$ cat src/rtl/rpm_error_calc.sv
`default_nettype none
// ============================================================================
// rpm_error_calc : quadrature decode, windowed speed, sign-magnitude error
//   Optional macro ENC_GLITCH_FILTER_EN adds a per-channel stability filter.
//   Rev 1.0
// ============================================================================
module rpm_error_calc #(
  parameter int unsigned SAMPLE_CYCLES    = 4100,
  parameter int unsigned COUNT_W          = 16,
  parameter logic [15:0] RPM_PER_COUNT_Q8 = 16'h0100,
  parameter int unsigned N_WIDTH          = 17,
  parameter int unsigned FILTER_LEN       = 4
) (
  input  logic               clk,
  input  logic               reset,
  input  logic               enable,
  input  logic               enc_a,
  input  logic               enc_b,
  input  logic [N_WIDTH-1:0] setpoint,
  output logic               sample_tick,
  output logic [N_WIDTH-1:0] error_k,
  output logic               error_valid,
  output logic [N_WIDTH-1:0] speed_meas,
  output logic [7:0]         illegal_cnt
);

  localparam int unsigned MAG_W  = N_WIDTH - 1;
  localparam int unsigned PRE_W  = $clog2(SAMPLE_CYCLES);
  localparam int unsigned PROD_W = COUNT_W + 16;
  localparam logic [PRE_W-1:0]          PRE_LAST = PRE_W'(SAMPLE_CYCLES - 1);
  localparam logic signed [COUNT_W-1:0] CNT_MAX  = {1'b0, {(COUNT_W-1){1'b1}}};
  localparam logic signed [COUNT_W-1:0] CNT_MIN  = -CNT_MAX;
  localparam logic signed [COUNT_W-1:0] CNT_ONE  = {{(COUNT_W-1){1'b0}}, 1'b1};
  localparam logic [MAG_W-1:0]          MAG_SAT  = '1;

  // Channel conditioning: bit 1 = A, bit 0 = B
  logic [1:0] enc_in;
  logic [1:0] ab_dec;
  assign enc_in = {enc_a, enc_b};

  for (genvar ch = 0; ch < 2; ch++) begin : g_chan
    logic [1:0] sync_q, sync_d;
    always_comb sync_d = {sync_q[0], enc_in[ch]};
    always_ff @(posedge clk) begin
      if (reset) sync_q <= '0;
      else       sync_q <= sync_d;
    end
`ifdef ENC_GLITCH_FILTER_EN
    localparam int unsigned FLT_W = $clog2(FILTER_LEN + 1);
    logic [FLT_W-1:0] run_q, run_d;
    logic             filt_q, filt_d;
    // run_q counts consecutive cycles the synchronized level differs from filt_q
    always_comb begin
      run_d  = '0;
      filt_d = filt_q;
      if (sync_q[1] != filt_q) begin
        if (run_q == FLT_W'(FILTER_LEN - 1)) filt_d = sync_q[1];
        else                                 run_d  = run_q + 1'b1;
      end
    end
    always_ff @(posedge clk) begin
      if (reset) begin
        run_q  <= '0;
        filt_q <= 1'b0;
      end else begin
        run_q  <= run_d;
        filt_q <= filt_d;
      end
    end
    assign ab_dec[ch] = filt_q;
`else
    assign ab_dec[ch] = sync_q[1];
`endif
  end

  function automatic logic [1:0] gray_pos(input logic [1:0] ab);
    case (ab)
      2'b00:   gray_pos = 2'd0;
      2'b10:   gray_pos = 2'd1;
      2'b11:   gray_pos = 2'd2;
      default: gray_pos = 2'd3;
    endcase
  endfunction

  logic [1:0]                prev_ab_q, prev_ab_d;
  logic                      prev_ok_q, prev_ok_d;
  logic [PRE_W-1:0]          presc_q, presc_d;
  logic signed [COUNT_W-1:0] cnt_q, cnt_d, cnt_upd;
  logic [7:0]                ill_q, ill_d;
  logic [N_WIDTH-1:0]        speed_q, speed_d;
  logic [N_WIDTH-1:0]        sp_snap_q, sp_snap_d;
  logic                      en_snap_q, en_snap_d;
  logic                      p1_q, p1_d;
  logic [N_WIDTH-1:0]        err_q, err_d;
  logic                      err_valid_q, err_valid_d;

  logic [1:0]         pos_diff;
  logic               step_fwd, step_rev, step_ill, tick;
  logic [COUNT_W-1:0] cnt_abs;
  logic [PROD_W-1:0]  prod;
  logic [MAG_W-1:0]   spd_mag, sp_mag, ns_mag, res_mag;
  logic               spd_sign, sp_sign, ns_sign, res_sign;
  logic [MAG_W:0]     mag_sum;

  always_comb begin
    tick      = (presc_q == PRE_LAST);
    presc_d   = tick ? '0 : presc_q + 1'b1;
    prev_ab_d = ab_dec;
    prev_ok_d = 1'b1;

    pos_diff = gray_pos(ab_dec) - gray_pos(prev_ab_q);
    step_fwd = prev_ok_q && (pos_diff == 2'd1);
    step_rev = prev_ok_q && (pos_diff == 2'd3);
    step_ill = prev_ok_q && (pos_diff == 2'd2);

    // cnt_upd includes the step decoded this cycle, so it is the tick snapshot
    cnt_upd = cnt_q;
    if (step_fwd && (cnt_q != CNT_MAX))      cnt_upd = cnt_q + CNT_ONE;
    else if (step_rev && (cnt_q != CNT_MIN)) cnt_upd = cnt_q - CNT_ONE;
    if (!enable) cnt_upd = '0;
    cnt_d = tick ? '0 : cnt_upd;

    ill_d = ill_q;
    if (enable && step_ill && (ill_q != 8'hFF)) ill_d = ill_q + 8'd1;

    // Integer count times Q8 scale is already Q8; no shift needed
    cnt_abs  = cnt_upd[COUNT_W-1] ? COUNT_W'(-cnt_upd) : COUNT_W'(cnt_upd);
    prod     = PROD_W'(cnt_abs) * PROD_W'(RPM_PER_COUNT_Q8);
    spd_mag  = (prod > PROD_W'(MAG_SAT)) ? MAG_SAT : prod[MAG_W-1:0];
    spd_sign = cnt_upd[COUNT_W-1] && (spd_mag != '0);

    speed_d   = tick ? {spd_sign, spd_mag} : speed_q;
    sp_snap_d = tick ? setpoint : sp_snap_q;
    en_snap_d = tick ? enable : en_snap_q;
    p1_d      = tick;

    // error = setpoint + (-speed), all in sign-magnitude
    sp_sign = sp_snap_q[N_WIDTH-1];
    sp_mag  = sp_snap_q[MAG_W-1:0];
    ns_sign = ~speed_q[N_WIDTH-1];
    ns_mag  = speed_q[MAG_W-1:0];
    mag_sum = {1'b0, sp_mag} + {1'b0, ns_mag};
    if (sp_sign == ns_sign) begin
      res_mag  = mag_sum[MAG_W] ? MAG_SAT : mag_sum[MAG_W-1:0];
      res_sign = sp_sign;
    end else if (sp_mag >= ns_mag) begin
      res_mag  = sp_mag - ns_mag;
      res_sign = sp_sign;
    end else begin
      res_mag  = ns_mag - sp_mag;
      res_sign = ns_sign;
    end
    if (res_mag == '0) res_sign = 1'b0;
    if (!en_snap_q) begin
      res_mag  = '0;
      res_sign = 1'b0;
    end

    err_d       = p1_q ? {res_sign, res_mag} : err_q;
    err_valid_d = p1_q;
  end

  always_ff @(posedge clk) begin
    if (reset) begin
      prev_ab_q   <= '0;
      prev_ok_q   <= 1'b0;
      presc_q     <= '0;
      cnt_q       <= '0;
      ill_q       <= '0;
      speed_q     <= '0;
      sp_snap_q   <= '0;
      en_snap_q   <= 1'b0;
      p1_q        <= 1'b0;
      err_q       <= '0;
      err_valid_q <= 1'b0;
    end else begin
      prev_ab_q   <= prev_ab_d;
      prev_ok_q   <= prev_ok_d;
      presc_q     <= presc_d;
      cnt_q       <= cnt_d;
      ill_q       <= ill_d;
      speed_q     <= speed_d;
      sp_snap_q   <= sp_snap_d;
      en_snap_q   <= en_snap_d;
      p1_q        <= p1_d;
      err_q       <= err_d;
      err_valid_q <= err_valid_d;
    end
  end

  assign sample_tick = tick;
  assign error_k     = err_q;
  assign error_valid = err_valid_q;
  assign speed_meas  = speed_q;
  assign illegal_cnt = ill_q;

endmodule
`default_nettype wire

$ cat config.mk
export PLATFORM = ihp-sg13g2
export DESIGN_NAME = rpm_error_calc
export DESIGN_NICKNAME = d
export VERILOG_FILES = /design/src/rtl/rpm_error_calc.sv
export SDC_FILE = /design/constraint.sdc
export NUM_CORES = 1
export LEC_CHECK = 0
export BUFFER_PORTS_ARGS = -buffer_cell sg13g2_buf_2
export CORE_MARGIN = 20
export CORE_UTILIZATION = 50
export DETAILED_ROUTE_END_ITERATION = 8
export PLACE_DENSITY = 0.75
export SLEW_MARGIN = 20
export SYNTH_ARGS = -nofsm -noshare
export SYNTH_HDL_FRONTEND = slang
export SYNTH_SLANG_ARGS = --single-unit
$ cat constraint.sdc
create_clock -name clk -period 2.2 [get_ports clk]
set_clock_uncertainty 0.2 [all_clocks]
set_input_delay 0.44 -clock clk [delete_from_list [all_inputs] [get_ports clk]]
set_output_delay 0.44 -clock clk [all_outputs]
set_load 0.01 [all_outputs]
# Yosys cells after proc, flatten, opt, wreduce, memory -nomap -nowiden
# Index checks and enable logic that the tools add are counted.
[totals] inputBits=22 word_cells=66 output_inout_bits=44 ff_bits=98
[classes] n_bitwise=1 order_cmp=2 n_mux=16 reduce_logical=13 addsub=9 n_eq_ne=12
[op_table] cell="16-bit 2-to-1 mux" count=9
[op_table] cell="16-bit inequality test (second input constant)" count=2
[op_table] cell="16-bit subtractor" count=2
[op_table] cell="24-bit by 16-bit > comparator with 1-bit output (second input constant)" count=1
[op_table] cell="16-bit by 16-bit adder with 17-bit output" count=1
[op_table] cell="16-bit by 2-bit adder with 16-bit output (second input constant)" count=1
[op_table] cell="16-bit >= comparator" count=1
[op_table] cell="16-bit logical NOT" count=1
[op_table] cell="16-bit negation" count=1
[op_table] cell="16-bit nonzero test" count=1
[op_table] cell="16-bit by 2-bit subtractor with 16-bit output (second input constant)" count=1
[op_table] cell="13-bit by 1-bit adder with 13-bit output (second input constant)" count=1
[op_table] cell="13-bit equality test (second input constant)" count=1
[op_table] cell="2-bit equality test (second input constant)" count=6
[op_table] cell="2-bit case mux with 3 select lines" count=2
[op_table] cell="8-bit by 1-bit adder with 8-bit output (second input constant)" count=1
[op_table] cell="1-bit logical AND" count=8
[op_table] cell="8-bit inequality test (second input constant)" count=1
[op_table] cell="1-bit 2-to-1 mux" count=5
[op_table] cell="2-bit logical NOT" count=2
[op_table] cell="2-bit by 1-bit equality test with 1-bit output (second input constant)" count=1
[op_table] cell="2-bit OR reduction" count=1
[op_table] cell="2-bit subtractor" count=1
[op_table] cell="1-bit equality test" count=1
[op_table] cell="1-bit inverter" count=1

# Depth between registers and ports, before layout
[logic_depth] depth_word=15 ltp_mapped=14 ltp_nobuf=10

# Worst setup path before layout
# Ideal clock, no wire load.
[synth_path] path_type="flip-flop to flip-flop" startpoint="reg speed_q[11], in the netlist speed_meas[11]" endpoint="reg err_q[16], in the netlist error_k[16]" arrival_ns=1.709 stages_incl_launch_ff=15 synth_period_minus_slack_ns=2.046 slack_ns=0.154 path_buffers=4 t_required_ns=1.863 cell_sequence="dfrbpq_1 -> buf_8 -> xnor2_1 -> buf_2 -> nand2_2 -> nor3_1 -> or3_1 -> buf_4 -> buf_8 -> nand3_1 -> a221oi_1 -> xor2_1 -> nand4_1 -> nor4_1 -> a221oi_1"
[synth_via] elab_chain_cells=6 elab_cells_between_ends=12
[synth_rtl] element="start: declaration" line="90" source="logic [N_WIDTH-1:0] speed_q, speed_d;"
[synth_rtl] element="start signal: assignment" line="182" source="speed_q <= speed_d;"
[synth_rtl] element="16-bit by 16-bit adder with 17-bit output, or another cell as far along" line="142" source="mag_sum = {1'b0, sp_mag} + {1'b0, ns_mag};"
[synth_rtl] element="16-bit 2-to-1 mux (on tied branches)" line="144, 146"
[synth_rtl] element="16-bit 2-to-1 mux" line="143" source="if (sp_sign == ns_sign) begin"
[synth_rtl] element="16-bit logical NOT" line="153" source="if (res_mag == '0) res_sign = 1'b0;"
[synth_rtl] element="1-bit 2-to-1 mux (*)" line="153"
[synth_rtl] element="1-bit 2-to-1 mux (*)" line="154" source="if (!en_snap_q) begin"
[synth_rtl] element="end signal: assignment" line="186" source="err_q <= err_d;"
[synth_rtl] element="end: declaration" line="94" source="logic [N_WIDTH-1:0] err_q, err_d;"
# Every way passes the cells marked *; elsewhere a longest branch is shown, timed or not.
# A chain may end at the register's enable or synchronous reset.

# Worst setup path in the final report
[layout_path] startpoint="reg cnt_q[10]" endpoint="reg speed_q[11], in the netlist speed_meas[11]"
[layout_via] elab_chain_cells=9 elab_cells_between_ends=13
[layout_rtl] element="start: declaration" line="88" source="logic signed [COUNT_W-1:0] cnt_q, cnt_d, cnt_upd;"
[layout_rtl] element="start signal: assignment" line="180" source="cnt_q <= cnt_d;"
[layout_rtl] element="parallel branches: the longest is 3 deep, another holds 16-bit by 2-bit subtractor with 16-bit output"
[layout_rtl] element="16-bit 2-to-1 mux (*)" line="118" source="if (step_fwd && (cnt_q != CNT_MAX)) cnt_upd = cnt_q + CNT_ONE;"
[layout_rtl] element="16-bit 2-to-1 mux (*)" line="120" source="if (!enable) cnt_upd = '0;"
[layout_rtl] element="16-bit negation" line="127" source="cnt_abs = cnt_upd[COUNT_W-1] ? COUNT_W'(-cnt_upd) : COUNT_W'(cnt_upd);"
[layout_rtl] element="16-bit 2-to-1 mux (*)" line="127"
[layout_rtl] element="24-bit by 16-bit > comparator with 1-bit output" line="129" source="spd_mag = (prod > PROD_W'(MAG_SAT)) ? MAG_SAT : prod[MAG_W-1:0];"
[layout_rtl] element="16-bit 2-to-1 mux (*)" line="129"
# Every way passes the cells marked *.

==> impl_metrics.json <==
{
  "yosysTopAreaCell": "dfrbpq_1",
  "drive_gt1_share_pct": 13.8,
  "crit_slowest_cell": "dfrbpq_1",
  "drv_cap": 0,
  "io_buffers": 65,
  "rr_worst_depth": 13,
  "seq_area_sq_um": 4470,
  "slowest_delay_ns": 0.22,
  "hold_viol_final": 0,
  "leakage_nw": 649,
  "synthCells": 920,
  "ioPinCount": 66,
  "first_pass_iters": 5,
  "die_x_microns": 199,
  "regToRegEndpoint": "speed_meas[11]$_SDFFE_PP0P_",
  "reg2reg_from": "cnt_q[10]$_SDFF_PP0_",
  "period_share_pct": 100,
  "synth_flop_cell": "dfrbpq_1",
  "netlist-cell-type-count": 39,
  "irDropWorstVdd_mv": 7.88,
  "fin_ws_ns": -0.0106,
  "numPlacedInstances": 1154,
  "viasPerCell": 6.10,
  "avgSynthCellArea_sq_um": 13.8,
  "drtIter0Drc": 589,
  "ys_warn_count": 1,
  "wirelength_microns": 29300,
  "syn_area_sq_um": 12700,
  "status": "complete, but fails checks",
  "finalSetupViolCount": 1,
  "start_util_pct": 51.6,
  "max_freq_mhz": 452,
  "crit_arrival_ns": 2.15,
  "drcViolationCount": 0,
  "worst_pin_slew_ns": 0.301,
  "layout.cells.non_filler": 1223,
  "die_area_sq_um": 39700,
  "yosys.area_share.simple_pct": 31.5,
  "synth_top_area_share_pct": 35.1,
  "maxSlewViolCount": 0,
  "grt_max_degree": 17,
  "holdCritStartpoint": "g_chan[1].sync_q[0]$_SDFF_PP0_",
  "antenna_found_initial": 0,
  "ys_top_cells_by_area": "dfrbpq_1 (35%), nand2_1 (7.1%), nor2_1 (5.5%)",
  "rows": 41,
  "drv_fanout": 1,
  "gp_congestion": 0.515,
  "grt_overflow_total": 0,
  "cts-buffers-inserted": 17,
  "hold_class": "register to register",
  "wl_per_cell_microns": 24.0,
  "cts.path.max_buffers": 2,
  "multiInputGateArea_sq_um": 7160,
  "worstPathCellList": "nand4_1 -> buf_4 -> nor3_2 -> a21oi_2 -> buf_2 -> a21o_1 -> o21ai_1 -> nand3_1 -> o21ai_1 -> or4_2 -> a21oi_2 -> buf_8 -> a221oi_1",
  "synth_seq_cells": 91,
  "violations": "max-fanout violations, negative setup slack",
  "holdPathEnd": "g_chan[1].sync_q[1]$_SDFF_PP0_",
  "cts.sinks": 91,
  "fin_util_pct": 63.0,
  "cts-root-buf": "buf_8",
  "path_clk_slew_ns": 0.03,
  "cts_hold_buf": 0,
  "cp-start-kind": "register",
  "h-tree-depth": 4,
  "crit_type": "register to register",
  "cts_tree": "built",
  "finalPower_mw": 4.02,
  "fin_crit_ns": 2.21,
  "p_per_area_nw_per_um2": 259,
  "synth_comb_area_leader": "simple AND/OR/NAND/NOR gates",
  "muxShareOfSynthArea_pct": 0.886,
  "grt_pass1_wl_microns": 43800,
  "ant_nets": 0,
  "crit_path_end_kind": "register",
  "synth_compound_area_share_pct": 16.7,
  "n_fill_cell": 1344,
  "seq_area_frac_synth_pct": 35.1,
  "vias": 7461,
  "path_max_fanout": 8,
  "track_usage_pct": 9.41,
  "grt_pass1_vias": 6941,
  "area_growth_pct": 22.2,
  "fp.dieH_microns": 199,
  "diodes": 0,
  "max_slew_margin_pct": 88.0,
  "core_sq_um": 24600,
  "synth_xor_area_share_pct": 6.40,
  "layout.nets": 1242,
  "place_hpwl_microns": 22700,
  "critical_path_required_ns": 2.14,
  "clk_latency_ns": 0.30,
  "nWellTaps": 0,
  "hold_depth": 1,
  "reg2reg_slack_ns": -0.01
}
==> where the power goes <==
part	total, mW	internal, mW	switching (mW)
Sequential	2.27	2.26	0.00970
Combinational	0.150	0.0594	0.0901
Clock	1.60	1.09	0.508
Total	4.02	3.41	0.608
==> cells by family (layout without fill, tap and decap cells) <==
family          Yosys count  after routing
xor+xnor                 56             56
compound gates          202            202
mux                       6              6
simple gates            453            453
flops                    91             91
buf+inv                 111            324
other cells               1             91
==> synthesized netlist by cell type (2+ instances only) <==
master / instances
a21o_1: 13
a21oi_1: 69
a21oi_2: 4
a221oi_1: 34
a22oi_1: 20
and2_1: 29
and3_1: 6
and4_1: 10
buf_1: 42
buf_2: 14
buf_4: 7
buf_8: 21
dfrbpq_1: 91
inv_1: 24
inv_2: 3
mux2_1: 4
mux2_2: 2
nand2_1: 124
nand2_2: 2
nand2b_1: 28
nand3_1: 32
nand3b_1: 6
nand4_1: 22
nor2_1: 96
nor2b_1: 31
nor3_1: 20
nor4_1: 17
nor4_2: 3
o21ai_1: 62
or2_1: 10
or3_1: 8
or3_2: 2
or4_1: 4
xnor2_1: 31
xor2_1: 25
==> area by class of cell <==
| type | count | area share [%] |
|---|---|---|
| tie | 91 | 4.26 |
| clock inverter | 5 | 0.175 |
| inverter | 27 | 0.982 |
| sequential | 91 | 28.8 |
| multi-input combinational | 717 | 46.1 |
| clock buffer | 17 | 4.83 |
| timing repair buffer | 275 | 14.8 |
==> stage by stage <==
| stage | hold slack [ns] | instance area, sq um | setup slack [ns] | setup TNS (ns) |
|---|---|---|---|---|
| after floorplan | 0.0464 | 13300 | 0.154 | 0 |
| final | 0.0657 | 15500 | -0.0106 | -0.0106 |
| after detailed placement | 0.0627 | 14200 | 0.00530 | 0 |
| after global routing | 0.0633 | 15500 | -0.0920 | -0.632 |
| after CTS | 0.0691 | 15000 | 0.000443 | 0 |
| after global placement | 0.0626 | 14200 | 0.0333 | 0 |
==> critical path: cells and delay by family (launching register included) <==
family | cells | cell delay, ns
AO/OA/AOI/OAI | 6 | 0.77
buffers and inverters | 3 | 0.33
flip-flops | 1 | 0.22
AND/OR/NAND/NOR | 4 | 0.54
==> layer usage <==
metal | routed length, microns | up-vias | GRT usage, %
Metal1 | - | 3761 | -
Metal2 | 15700 | 3363 | 25.0
Metal3 | 11600 | 334 | 13.8
Metal4 | 1930 | 3 | 0.214
Metal5 | 15 | - | 0
==> state kept, by name, indices dropped and copies added, names as in the netlist <==
signal         flops
illegal_cnt        8
prev_ok_q          1
speed_meas        10
err_valid_d        1
cnt_q             16
g_chan.sync_q      4
error_valid        1
error_k           17
presc_q           13
en_snap_q          1
prev_ab_q          2
sp_snap_q         17
==> worst max-delay path by stage <==
stage | cells past startpoint | to | start | slack, ns
2_1_floorplan | 14 | error_k[16]$_SDFFE_PP0P_ | speed_meas[11]$_SDFFE_PP0P_ | 0.15
3_3_place_gp | 12 | error_k[16]$_SDFFE_PP0P_ | speed_meas[9]$_SDFFE_PP0P_ | 0.03
3_5_place_dp | 12 | error_k[16]$_SDFFE_PP0P_ | speed_meas[9]$_SDFFE_PP0P_ | 0.005
4_1_cts | 11 | speed_meas[11]$_SDFFE_PP0P_ | cnt_q[8]$_SDFF_PP0_ | 0.0004
5_1_grt | 12 | speed_meas[8]$_SDFFE_PP0P_ | cnt_q[6]$_SDFF_PP0_ | -0.09
6_report | 13 | speed_meas[11]$_SDFFE_PP0P_ | cnt_q[10]$_SDFF_PP0_ | -0.01
==> cells in the final DEF, fill, tap and decap left out, drive strengths merged, types with 10 or more instances in the layout <==
cell / n
a21oi: 73
and2: 29
a21o: 13
buf: 292
nand2b: 28
xnor2: 31
nand3: 32
inv: 32
nand2: 126
a221oi: 34
or3: 10
nor2b: 31
o21ai: 62
nor3: 21
dfrbpq: 91
nand4: 22
nor2: 97
tiehi: 91
or2: 10
nor4: 20
a22oi: 20
xor2: 25
and4: 10
==> repair_timing <==
item                                    in CTS  in global routing
cloned                                       0                  0
resized for setup                            4                 39
endpoints found under the setup margin       7                 19
pin swaps                                    2                 62
setup buffers                                0                 47
(Power assumes the default switching activity.)
